[config.mk]
export PLATFORM = asap7
export DESIGN_NAME = tx_scrambler_stage
export DESIGN_NICKNAME = d
export VERILOG_FILES = /design/src/rtl/tx_scrambler_stage.sv
export SDC_FILE = /design/constraint.sdc
export NUM_CORES = 1
export LEC_CHECK = 0
export BUFFER_PORTS_ARGS = -buffer_cell BUFx2_ASAP7_75t_R
export CAP_MARGIN = 20
export CORE_UTILIZATION = 50
export CORNER = TC
export CTS_CLUSTER_SIZE = 28
export DETAILED_ROUTE_END_ITERATION = 10
export GPL_ROUTABILITY_DRIVEN = 0
export MAX_ROUTING_LAYER = M5
export PLACE_DENSITY_LB_ADDON = 0.15
export SLEW_MARGIN = 30
export SYNTH_ARGS = -nofsm -noshare
export SYNTH_HDL_FRONTEND = slang
export SYNTH_SLANG_ARGS = --single-unit
[constraint.sdc]
# times in ps, capacitances in fF
create_clock -name pclk -period 390 [get_ports pclk]
set_input_delay 78 -clock pclk [delete_from_list [all_inputs] [get_ports pclk]]
set_output_delay 78 -clock pclk [all_outputs]
set_load 10 [all_outputs]
[src/rtl/tx_scrambler_stage.sv]
// TX byte scrambler stage: XORs D-symbols with the LFSR keystream, passes K-symbols and ordered sets clear.
// Optional misaligned-COM checker enabled by defining SCR_OS_CHECK_EN.
module tx_scrambler_stage #(
  parameter logic [7:0] COM_SYM  = 8'hBC,
  parameter logic [7:0] SKP_SYM  = 8'h1C,
  parameter int         TS_WORDS = 4
) (
  input  logic                        pclk,
  input  logic                        reset_n,
  input  logic [31:0]                 in_data,
  input  logic [3:0]                  in_datak,
  input  logic                        disable_scrambling,
  input  logic [31:0]                 lfsr_data,
  output logic                        scrambler_reset,
  output logic [31:0]                 out_data,
  output logic [3:0]                  out_datak,
  output logic                        out_os,
  output logic                        os_err,
  output logic                        out_skp,
  output logic [$clog2(TS_WORDS)-1:0] os_cnt_dbg
);

  localparam int CNT_W = $clog2(TS_WORDS);

  logic             com_hit;
  logic             one_word_os;
  logic             os_word;
  logic             skp_word;
  logic [CNT_W-1:0] os_cnt;
  logic [CNT_W-1:0] os_cnt_nxt;
  logic [31:0]      data_nxt;

  assign com_hit         = in_datak[0] && (in_data[7:0] == COM_SYM);
  assign one_word_os     = &in_datak[3:1];
  assign scrambler_reset = com_hit && reset_n;
  assign skp_word        = com_hit && one_word_os && (in_data[15:8] == SKP_SYM);
  assign os_cnt_dbg      = os_cnt;

  // A COM always restarts classification, even in the middle of a TS.
  always_comb begin
    os_cnt_nxt = os_cnt;
    os_word    = 1'b0;
    if (com_hit) begin
      os_word    = 1'b1;
      os_cnt_nxt = one_word_os ? '0 : CNT_W'(TS_WORDS - 1);
    end else if (os_cnt != '0) begin
      os_word    = 1'b1;
      os_cnt_nxt = os_cnt - 1'b1;
    end
  end

  // The keystream byte is always consumed; only the XOR is gated.
  always_comb begin
    data_nxt = in_data;
    for (int n = 0; n < 4; n++) begin
      if (!os_word && !disable_scrambling && !in_datak[n])
        data_nxt[8*n +: 8] = in_data[8*n +: 8] ^ lfsr_data[8*n +: 8];
    end
  end

  always_ff @(posedge pclk or negedge reset_n) begin
    if (!reset_n) begin
      os_cnt    <= '0;
      out_data  <= '0;
      out_datak <= '0;
      out_os    <= 1'b0;
      out_skp   <= 1'b0;
    end else begin
      os_cnt    <= os_cnt_nxt;
      out_data  <= data_nxt;
      out_datak <= in_datak;
      out_os    <= os_word;
      out_skp   <= skp_word;
    end
  end

`ifdef SCR_OS_CHECK_EN
  logic misaligned_com;

  always_comb begin
    misaligned_com = 1'b0;
    for (int n = 1; n < 4; n++) begin
      if (in_datak[n] && (in_data[8*n +: 8] == COM_SYM))
        misaligned_com = 1'b1;
    end
  end

  always_ff @(posedge pclk or negedge reset_n) begin
    if (!reset_n) os_err <= 1'b0;
    else          os_err <= os_err | misaligned_com;
  end
`else
  assign os_err = 1'b0;
`endif

endmodule

==> results.cfg, run 1 <==
[clock_tree]
setup_bufs_post_cts = 0
root_buffer = BUFx2
insertion_delay_ps = 52
hold_buffers = 0
clk_path_buf_depth = 2
clock-sinks = 40
cts_made_buffers = 5
ctsResizeCount = 0
cts-htree-levels = 2
tritoncts = built
clock_pin_slew_of_the_registers_on_the_worst_case_setup_and_hold_paths_ps = 38

[worst_setup_path]
worst-endpoint-arrival_ps = 219
setup.worst_path.class = in2out
path_max_fanout = 2
cp-start-kind = input port
required_time_at_the_worst_slack_endpoint_ps = 312
worst_r2r_end = out_data[1]
cp-end-kind = output pin
worstRegToRegCells = 4
regToRegStartpoint = os_cnt_dbg[0]
cp_startpoint = in_data[3]
regToRegSetupSlack_ps = 98

[detailed_routing]
drt_drc_violations_left = 0
dr_total_vias = 2301
detailedRoute.firstPassIterationCount = 4
wire_length_after_detailed_routing_microns = 641
viasPerCell = 5.265
detail-route-antenna-nets = 0
detail_route.wl_per_cell_microns = 1.467
detail_route.iter0.violations = 26

[logic_synthesis]
netlist_area_pre_place_sq_um = 31.77
postSynth.asyncResetShare_pct = 100.0
synth.cells.most_frequent = INVx1 (69), DFFASRHQNx1 (40), OR3x1 (24), XNOR2x2 (22), AO21x1 (16)
synth-main-ff-cell = DFFASRHQNx1
yosys.cell_types.count = 24
synthDominantCellAreaShare_pct = 47.73
ys.warnings.count = 1
synth.area.top_cells = DFFASRHQNx1 (48%), XNOR2x2 (11%), INVx1 (9.5%), OR3x1 (6.6%), XNOR2x1 (5.5%)
synth.most_common_cell = INVx1
yosys.area.top_type = DFFASRHQNx1
ys_ff_latch = 40
syn_area_per_cell_sq_um = 0.1400
syn_inst = 227
yosysSeqAreaShare_pct = 47.73

[finish]
multi_input_area_sq_um = 12.52
insertedDiodeCount = 0
layout-drive-gt1-share_pct = 43.01
ff_latch_area_sq_um = 15.16
count_of_nets_after_finishing = 449
fillerInstances = 384
area_growth_pct = 36.90

[timing]
slew_headroom_pct = 62.47
setup_ws_ps = 92.67
timing.fmax_ghz = 3.363
final-setup-viol-count = 0
finClkSkew_ps = 3.190
period_needed_ps = 297.3
rsz0062_at_grt = false
slew_violations = 0
timing.setup.tns_ps = 0
fraction_of_the_cycle_the_final_worst_path_needs_pct = 76.24
worst_slew_pin_slew_ps = 120.1
number_of_failing_hold_endpoints_at_the_final_stage = 0

[worst_hold_path]
min_path_type = in2reg
whs_path_depth = 1
min-delay-start = in_datak[1]
hold_path_end = out_datak[1]

[floorplan]
horiz_die_dim_microns = 9.971
core-area_sq_um = 62.15
rows = 29
design.die.area_sq_um = 99.42
pin_count = 113
die_height_microns = 9.971
initial_core_util_pct = 51.11

[global_routing]
grt_overflow_total = 0
grt_max_degree = 41
grt_pass1_vias = 2357
all_layer_gr_usage_pct = 10.71
grt_first_pass_wirelength_microns = 1027

[placed_design]
detailedPlace.worstSlack_ps = 92.96
buffer_ports.inserted = 111
dp_hpwl_microns = 521.6

[outcome]
run_status = completed

[power]
total_power_consumption_of_the_routed_design_mw = 0.2872
p_per_area_nw_per_um2 = 6603
vdd.ir_drop.worst_v = 0.001973
leakagePower_nw = 28.88

[job]
drv_cap = 0
## cell usage in the layout (no fill, tap or decap), types with 2 or more instances in the layout
master,count
BUFx2,116
INVx1,69
DFFASRHQNx1,40
TIEHIx1,40
OR3x1,24
XNOR2x2,22
AO21x1,16
AO21x2,10
XNOR2x1,10
NAND2x1,6
AND3x1,5
OR2x2,3
AND2x2,3
BUFx3,3
OAI22x1,2
BUFx10,2
## routing by layer
metal	routed length, microns	track usage (%)	vias to the layer above
M2	205	15.95	1159
M6	0	-	0
M7	0	-	-
M3	303	16.49	166
M4	71	3.451	61
M1	-	-	915
M5	61	4.584	0
## final cells by class
| cell class | count | share of cell area [%] |
|---|---|---|
| inverter | 69 | 6.939 |
| multi-input combinational | 107 | 28.80 |
| clock buffer | 8 | 2.179 |
| tie | 41 | 4.123 |
| tap | 58 | 3.889 |
| timing repair buffer | 114 | 19.21 |
| sequential | 40 | 34.86 |
## cell families after synthesis
group / after synthesis / share of synthesized area, %
buffers and inverters: 78 / 12.57
flip-flops: 40 / 47.73
AO/OA/AOI/OAI: 28 / 8.536
XOR/XNOR: 32 / 16.61
other: 2 / 0.2754
AND/OR/NAND/NOR: 47 / 14.27
## through the flow
stage                     cell area (sq um)  hold WS [ps]  instances  util (%)
after floorplan                       33.48         56.84        266         -
after global placement                42.54         67.60        429     68.45
after detailed placement              42.54         68.36        429     68.45
after CTS                             43.49         18.28        437     69.97
after global routing                  43.49         14.80        437     69.97
final                                 43.49         20.66        437     69.97
## critical path, stage by stage
cell	delay, ps
BUFx2	17
AND2x4	20
AND5x2	41
AND3x1	25
BUFx2	37
## state kept, by name, indices dropped and copies added, names as in the netlist
signal,count
out_os,1
os_cnt_dbg,2
out_datak,4
out_skp,1
out_data,32
## report_power, final
part | switching (mW) | internal (mW) | leakage [nW]
sequential | 0.00273 | 0.105 | 7.05
clock | 0.0389 | 0.0430 | 1.19
combinational | 0.0625 | 0.0352 | 20.6
## how the worst max path moves through the flow
stage / end / slack, ps / cells past startpoint
after global routing: out_data[1] / 87 / 4
after detailed placement: scrambler_reset / 93 / 5
final: scrambler_reset / 93 / 5
after CTS: scrambler_reset / 92 / 5
after global placement: scrambler_reset / 95 / 5
after floorplan: scrambler_reset / 85 / 4
Power figures use the tool's default switching activity.
==> inputs of run 2 (changes only) <==
--- a/config.mk
+++ b/config.mk
@@ -5,9 +5,10 @@
 export SDC_FILE = /design/constraint.sdc
 export NUM_CORES = 1
 export LEC_CHECK = 0
+export ABC_AREA = 1
 export BUFFER_PORTS_ARGS = -buffer_cell BUFx2_ASAP7_75t_R
 export CAP_MARGIN = 20
-export CORE_UTILIZATION = 50
+export CORE_UTILIZATION = 47
 export CORNER = TC
 export CTS_CLUSTER_SIZE = 28
 export DETAILED_ROUTE_END_ITERATION = 10
==> constraint.sdc (replaced) <==
# times in ps, capacitances in fF
create_clock -name pclk -period 270 [get_ports pclk]
set_input_delay 54 -clock pclk [delete_from_list [all_inputs] [get_ports pclk]]
set_output_delay 54 -clock pclk [all_outputs]
set_load 10 [all_outputs]
==> run 2 against run 1 <==
Cell area increased by 24%. Largest cell class is now multi-input combinational cells. Critical path depth increased by 1. Wire length increased by 10%. Clock power increased by 47%. Via count increased by 7.7%. Utilization decreased by 6.9 points. Sequential power increased by 44%. Non-clock buffer count increased by 8. First-iteration DRC count increased by 69%. Count of clock-buffer cells in the layout unchanged.
==> results.cfg, run 2 <==
[timing]
setup_ws_ps = 3.794
final-setup-viol-count = 0
slew_violations = 0
timing.setup.tns_ps = 0
rsz0062_at_grt = false
period_needed_ps = 266.2
whs_ps = 3.421
timing.fmax_ghz = 3.756
fraction_of_the_cycle_the_final_worst_path_needs_pct = 98.59
slew_headroom_pct = 62.34
number_of_failing_hold_endpoints_at_the_final_stage = 0
worst_slew_pin_slew_ps = 120.5
finClkSkew_ps = 5.102

[worst_setup_path]
cp-start-kind = flop
slowest_stage = DFFASRHQNx1
worst-endpoint-arrival_ps = 301
regToRegStartpoint = os_cnt_dbg[0]
required_time_at_the_worst_slack_endpoint_ps = 305
cpPeakStageDelay_ps = 74
crit_path_cell_trace = AND2x2 -> INVx1 -> AOI21x1 -> BUFx10 -> NAND3x2 -> XOR2x1
path_max_fanout = 16
regToRegSetupSlack_ps = 4
cp_startpoint = os_cnt_dbg[0]
setup.worst_path.class = reg2reg
cp-end-kind = flop

[power]
share_of_power_burned_in_registers_pct = 35.1
comb_power_share_pct = 37.7
sw_frac_of_total_pct = 39.20
internal_power_mw = 0.2680
p_per_area_nw_per_um2 = 8153
leakagePower_nw = 35.03
power.share.clock_pct = 27.2
vdd.ir_drop.worst_v = 0.002310
netSwitchingPower_mw = 0.1728

[finish]
mostFrequentLayoutCell = BUFx2
max_reg_flops = 32
fillerInstances = 515
largest_register = out_data
finish.cell_count_without_fillers = 503
stdcell_area_sq_um = 54.08
insertedDiodeCount = 0
layout-drive-gt1-share_pct = 40.92
count_of_nets_after_finishing = 505
area_growth_pct = 29.77
layout_common_cells = BUFx2 (116), INVx1 (96), DFFASRHQNx1 (40), TIEHIx1 (40), NOR2x1 (31)
ff_latch_area_sq_um = 15.16
multi_input_area_sq_um = 20.38

[placed_design]
buffer_ports.inserted = 111
numPlacedInstances = 495
detailedPlace.worstSlack_ps = 3.881
dp_hpwl_microns = 597
placed_area_sq_um = 53.07

[global_routing]
groute.layer.m3.usage_pct = 14.23
all_layer_gr_usage_pct = 9.167
busiest_layer = M2
grt_use_m2_pct = 14.34
grt_first_pass_wirelength_microns = 1190
grt_overflow_total = 0
groute.layer.m4.usage_pct = 2.134
grt_max_degree = 41
grt_pass1_vias = 2596

[clock_tree]
setup_bufs_post_cts = 0
clock_pin_slew_of_the_registers_on_the_worst_case_setup_and_hold_paths_ps = 37
clock-sinks = 40
root_buffer = BUFx2
tritoncts = built
clk_path_buf_depth = 2
insertion_delay_ps = 53
cts-htree-levels = 2
cts_made_buffers = 5

[job]
drv_cap = 0

[floorplan]
design.die.area_sq_um = 130.3
pin_count = 113
rows = 34
die_height_microns = 11.42
core-area_sq_um = 85.76
horiz_die_dim_microns = 11.42
initial_core_util_pct = 48.59

[detailed_routing]
viasPerCell = 4.928
wire_length_after_detailed_routing_microns = 708
detailedRoute.firstPassIterationCount = 3
detail_route.iter0.violations = 44
detail-route-antenna-nets = 0
drt_drc_violations_left = 0
dr_total_vias = 2479
detail_route.wl_per_cell_microns = 1.408

[logic_synthesis]
yosysSeqAreaShare_pct = 36.39
synth_compound_area_share_pct = 1.540
ys_ff_latch = 40
yosys.area.top_type = DFFASRHQNx1
ys.warnings.count = 1
yosys.area_share.adder_pct = 0
yosys.cell_types.count = 25
main_combinational_cell_family_by_area_after_synthesis = simple AND/OR/NAND/NOR gates
synthDominantCellAreaShare_pct = 36.39
syn_inst = 276
netlist_area_pre_place_sq_um = 41.67
synth.cells.most_frequent = INVx1 (97), DFFASRHQNx1 (40), NOR2x1 (31), NAND3x2 (30), XOR2x1 (30)
synth.most_common_cell = INVx1
synth.area.top_cells = DFFASRHQNx1 (36%), NAND3x2 (21%), XOR2x1 (13%), INVx1 (10%), NOR2x1 (6.5%)
syn_area_per_cell_sq_um = 0.1510
synth_xor_xnor_area_share_pct = 12.98
synth-main-ff-cell = DFFASRHQNx1
synthSimpleGateAreaFrac_pct = 34.39
postSynth.asyncResetShare_pct = 100.0

[outcome]
run_status = completed

[worst_hold_path]
min_path_type = in2reg
min-delay-start = in_datak[0]
-- run 2: cell families after synthesis --
kind of cell	Yosys count
xor gates and xnor gates	31
AOI/OAI and AO/OA	6
and+or+nand+nor	87
DFF	40
other	2
buffers and inverters	110
-- run 2: power by group through the flow --
stage / Sequential [mW] / Combinational (mW) / Clock (mW)
2_1_floorplan: 0.159 / 0.124 / 0
3_3_place_gp: 0.159 / 0.167 / 0
3_5_place_dp: 0.159 / 0.168 / 0
4_1_cts: 0.155 / 0.168 / 0.123
5_1_grt: 0.155 / 0.173 / 0.126
6_report: 0.155 / 0.166 / 0.120
-- run 2: final timing paths --
| check | endpoint | cells after the start |
|---|---|---|
| worst max-delay path | out_data[21] | 6 |
| worst min-delay path | out_datak[0] | 1 |
| worst max register to register | out_data[21] | 6 |
| worst min register to register | out_os | 2 |
| max in group asynchronous | out_data[5] | 2 |
| min in group asynchronous | out_data[25] | 2 |
-- run 2: timing repair --
item                                   4_1_cts  5_1_grt
gates resized for setup                      0        2
hold buffers                                 0        0
setup endpoints to repair                    0        4
endpoints found under the hold margin        0        0
-- run 2: per-layer routing --
metal / routed length (microns) / part of all wire (%) / vias to the layer above
M1: - / - / 965
M2: 247 / 35 / 1281
M3: 342 / 48 / 164
M4: 55 / 7.8 / 69
M5: 62 / 8.8 / 0
M6: 0 / 0 / 0
M7: 0 / 0 / -
-- run 2: per-stage QoR --
| step | power [mW] | util [%] |
|---|---|---|
| 3_5_place_dp | 0.3272 | 61.88 |
| 5_1_grt | 0.4548 | 63.06 |
| 6_report | 0.4409 | 63.06 |
| 4_1_cts | 0.4453 | 62.99 |
| 2_1_floorplan | 0.2831 | - |
| 3_3_place_gp | 0.3261 | 61.88 |
-- run 2: worst max-delay path, delay by kind of cell, from the launching register on --
family                 cells  cell delay, ps
flip-flops                 1              74
AO/OA/AOI/OAI              1              17
XOR/XNOR                   1              25
buffers and inverters      2              50
AND/OR/NAND/NOR            2              61
-- run 2: cell type report --
| cell class | count | share of cell area [%] |
|---|---|---|
| Multi-Input combinational cell | 124 | 37.69 |
| Sequential cell | 40 | 28.04 |
| Timing Repair Buffer | 122 | 17.28 |
| Inverter | 100 | 8.250 |
| Tap cell | 68 | 3.667 |
| Tie cell | 41 | 3.316 |
| Clock buffer | 8 | 1.752 |
==> inputs of run 3 (changes only) <==
--- a/config.mk
+++ b/config.mk
@@ -6,7 +6,7 @@
 export NUM_CORES = 1
 export LEC_CHECK = 0
 export ABC_AREA = 1
-export BUFFER_PORTS_ARGS = -buffer_cell BUFx2_ASAP7_75t_R
+export BUFFER_PORTS_ARGS = -buffer_cell BUFx3_ASAP7_75t_R
 export CAP_MARGIN = 20
 export CORE_UTILIZATION = 47
 export CORNER = TC
==> run 3 against run 2 <==
Largest power group unchanged. Cell count decreased by 0.20%. Hold slack gained 2.0 ps. Die area stayed put. Register-to-register slack better by 15 ps. Via count hardly changed. Maximum frequency increased by 5.9%. Sequential share of layout area fell by 0.75 points. Count of clock-buffer cells in the layout did not move. Critical path depth unchanged. Non-clock buffer count is 1 lower. Clock skew down 1.4 ps.
==> results.cfg, run 3 (synthesis results as in run 2) <==
[outcome]
run_status = completed

[clock_tree]
clock_pin_slew_of_the_registers_on_the_worst_case_setup_and_hold_paths_ps = 37
cts-htree-levels = 2
root_buffer = BUFx2
cts_made_buffers = 5
tritoncts = built
insertion_delay_ps = 52
clk_path_buf_depth = 2
setup_bufs_post_cts = 0
clock-sinks = 40

[floorplan]
die_height_microns = 11.42
initial_core_util_pct = 48.59
core-area_sq_um = 85.76
rows = 34
horiz_die_dim_microns = 11.42
pin_count = 113
design.die.area_sq_um = 130.3

[power]
p_per_area_nw_per_um2 = 7690
power.share.clock_pct = 22.0
vdd.ir_drop.worst_v = 0.002370
leakagePower_nw = 39.19
share_of_power_burned_in_registers_pct = 36.2
sw_frac_of_total_pct = 40.14
internal_power_mw = 0.2558
netSwitchingPower_mw = 0.1715
comb_power_share_pct = 41.8

[global_routing]
grt_overflow_total = 0
grt_max_degree = 41
grt_pass1_vias = 2627
all_layer_gr_usage_pct = 9.502
grt_first_pass_wirelength_microns = 1227

[timing]
finClkSkew_ps = 3.720
number_of_failing_hold_endpoints_at_the_final_stage = 0
period_needed_ps = 251.4
timing.setup.tns_ps = 0
slew_headroom_pct = 60.55
slew_violations = 0
timing.fmax_ghz = 3.977
final-setup-viol-count = 0
rsz0062_at_grt = false
worst_slew_pin_slew_ps = 126.2
fraction_of_the_cycle_the_final_worst_path_needs_pct = 93.12

[detailed_routing]
dr_total_vias = 2480
detail_route.iter0.violations = 24
drt_drc_violations_left = 0
wire_length_after_detailed_routing_microns = 721
detailedRoute.firstPassIterationCount = 2
viasPerCell = 4.940
detail_route.wl_per_cell_microns = 1.436
detail-route-antenna-nets = 0

[finish]
mostFrequentLayoutCell = BUFx3
area_growth_pct = 33.34
largest_register = out_data
insertedDiodeCount = 0
max_reg_flops = 32
layout_common_cells = BUFx3 (116), INVx1 (96), DFFASRHQNx1 (40), TIEHIx1 (40), NOR2x1 (31)
finish.cell_count_without_fillers = 502
count_of_nets_after_finishing = 504
stdcell_area_sq_um = 55.56
layout-drive-gt1-share_pct = 40.78

[worst_hold_path]
min_path_type = in2reg

[placed_design]
numPlacedInstances = 493
dp_hpwl_microns = 611.9
placed_area_sq_um = 54.81
buffer_ports.inserted = 111

[worst_setup_path]
worst-endpoint-arrival_ps = 287
path_max_fanout = 13
required_time_at_the_worst_slack_endpoint_ps = 305
cp-end-kind = flop
cp-start-kind = flop
setup.worst_path.class = reg2reg

[job]
drv_cap = 0
## run 3: final timing paths
path / end / cells after the start / start / slack, ps
max in group asynchronous: out_datak[1] / 2 / reset_n / 204
min in group asynchronous: out_data[30] / 2 / reset_n / 28
hold reg to reg: out_os / 2 / os_cnt_dbg[1] / 75
hold / removal: out_datak[2] / 1 / in_datak[2] / 5
setup reg to reg: out_data[1] / 6 / os_cnt_dbg[0] / 19
setup / recovery: out_data[1] / 6 / os_cnt_dbg[0] / 19
## run 3: repair_timing
action / in CTS / in global routing
gates resized for setup: 0 / 0
setup endpoints to repair: 0 / 0
hold buffers: 1 / 0
endpoints found under the hold margin: 1 / 0
## run 3: power by group through the flow
stage	Combinational, mW	Sequential [mW]	Clock (mW)
final	0.178	0.155	0.0940
after global routing	0.185	0.155	0.100
after CTS	0.180	0.155	0.0955
after detailed placement	0.180	0.160	0
after global placement	0.178	0.159	0
after floorplan	0.124	0.159	0
## run 3: critical path, stage by stage, from the launching register on
cell and delay (ps):
DFFASRHQNx1 74, AND2x2 32, INVx1 12, AOI21x1 17
BUFx6f 38, NAND3x2 25, XOR2x1 24
## run 3: stage by stage
stage	total power, mW	setup slack, ps	hold WS [ps]	utilization [%]
after floorplan	0.2831	32.96	32.84	-
after global placement	0.3377	16.61	64.54	63.91
after detailed placement	0.3391	14.15	64.87	63.91
after CTS	0.4304	22.60	5.403	64.79
after global routing	0.4411	10.94	1.424	64.79
final	0.4273	18.56	5.445	64.79
## run 3: final cells by class
type / instances / area [sq um]
Clock buffer: 8 / 0.6853
Fill cell: 505 / 30.20
Inverter: 100 / 4.461
Multi-Input combinational cell: 124 / 20.38
Sequential cell: 40 / 15.16
Tap cell: 68 / 1.983
Tie cell: 41 / 1.793
Timing Repair Buffer: 121 / 11.10
## run 3: metal layers
layer / wire length [microns] / up-vias / GRT usage [%]
M1: - / 969 / -
M2: 255 / 1292 / 15.06
M3: 353 / 149 / 14.92
M4: 52 / 70 / 2.134
M5: 60 / 0 / 3.669
M6: 0 / 0 / -
M7: 0 / - / -
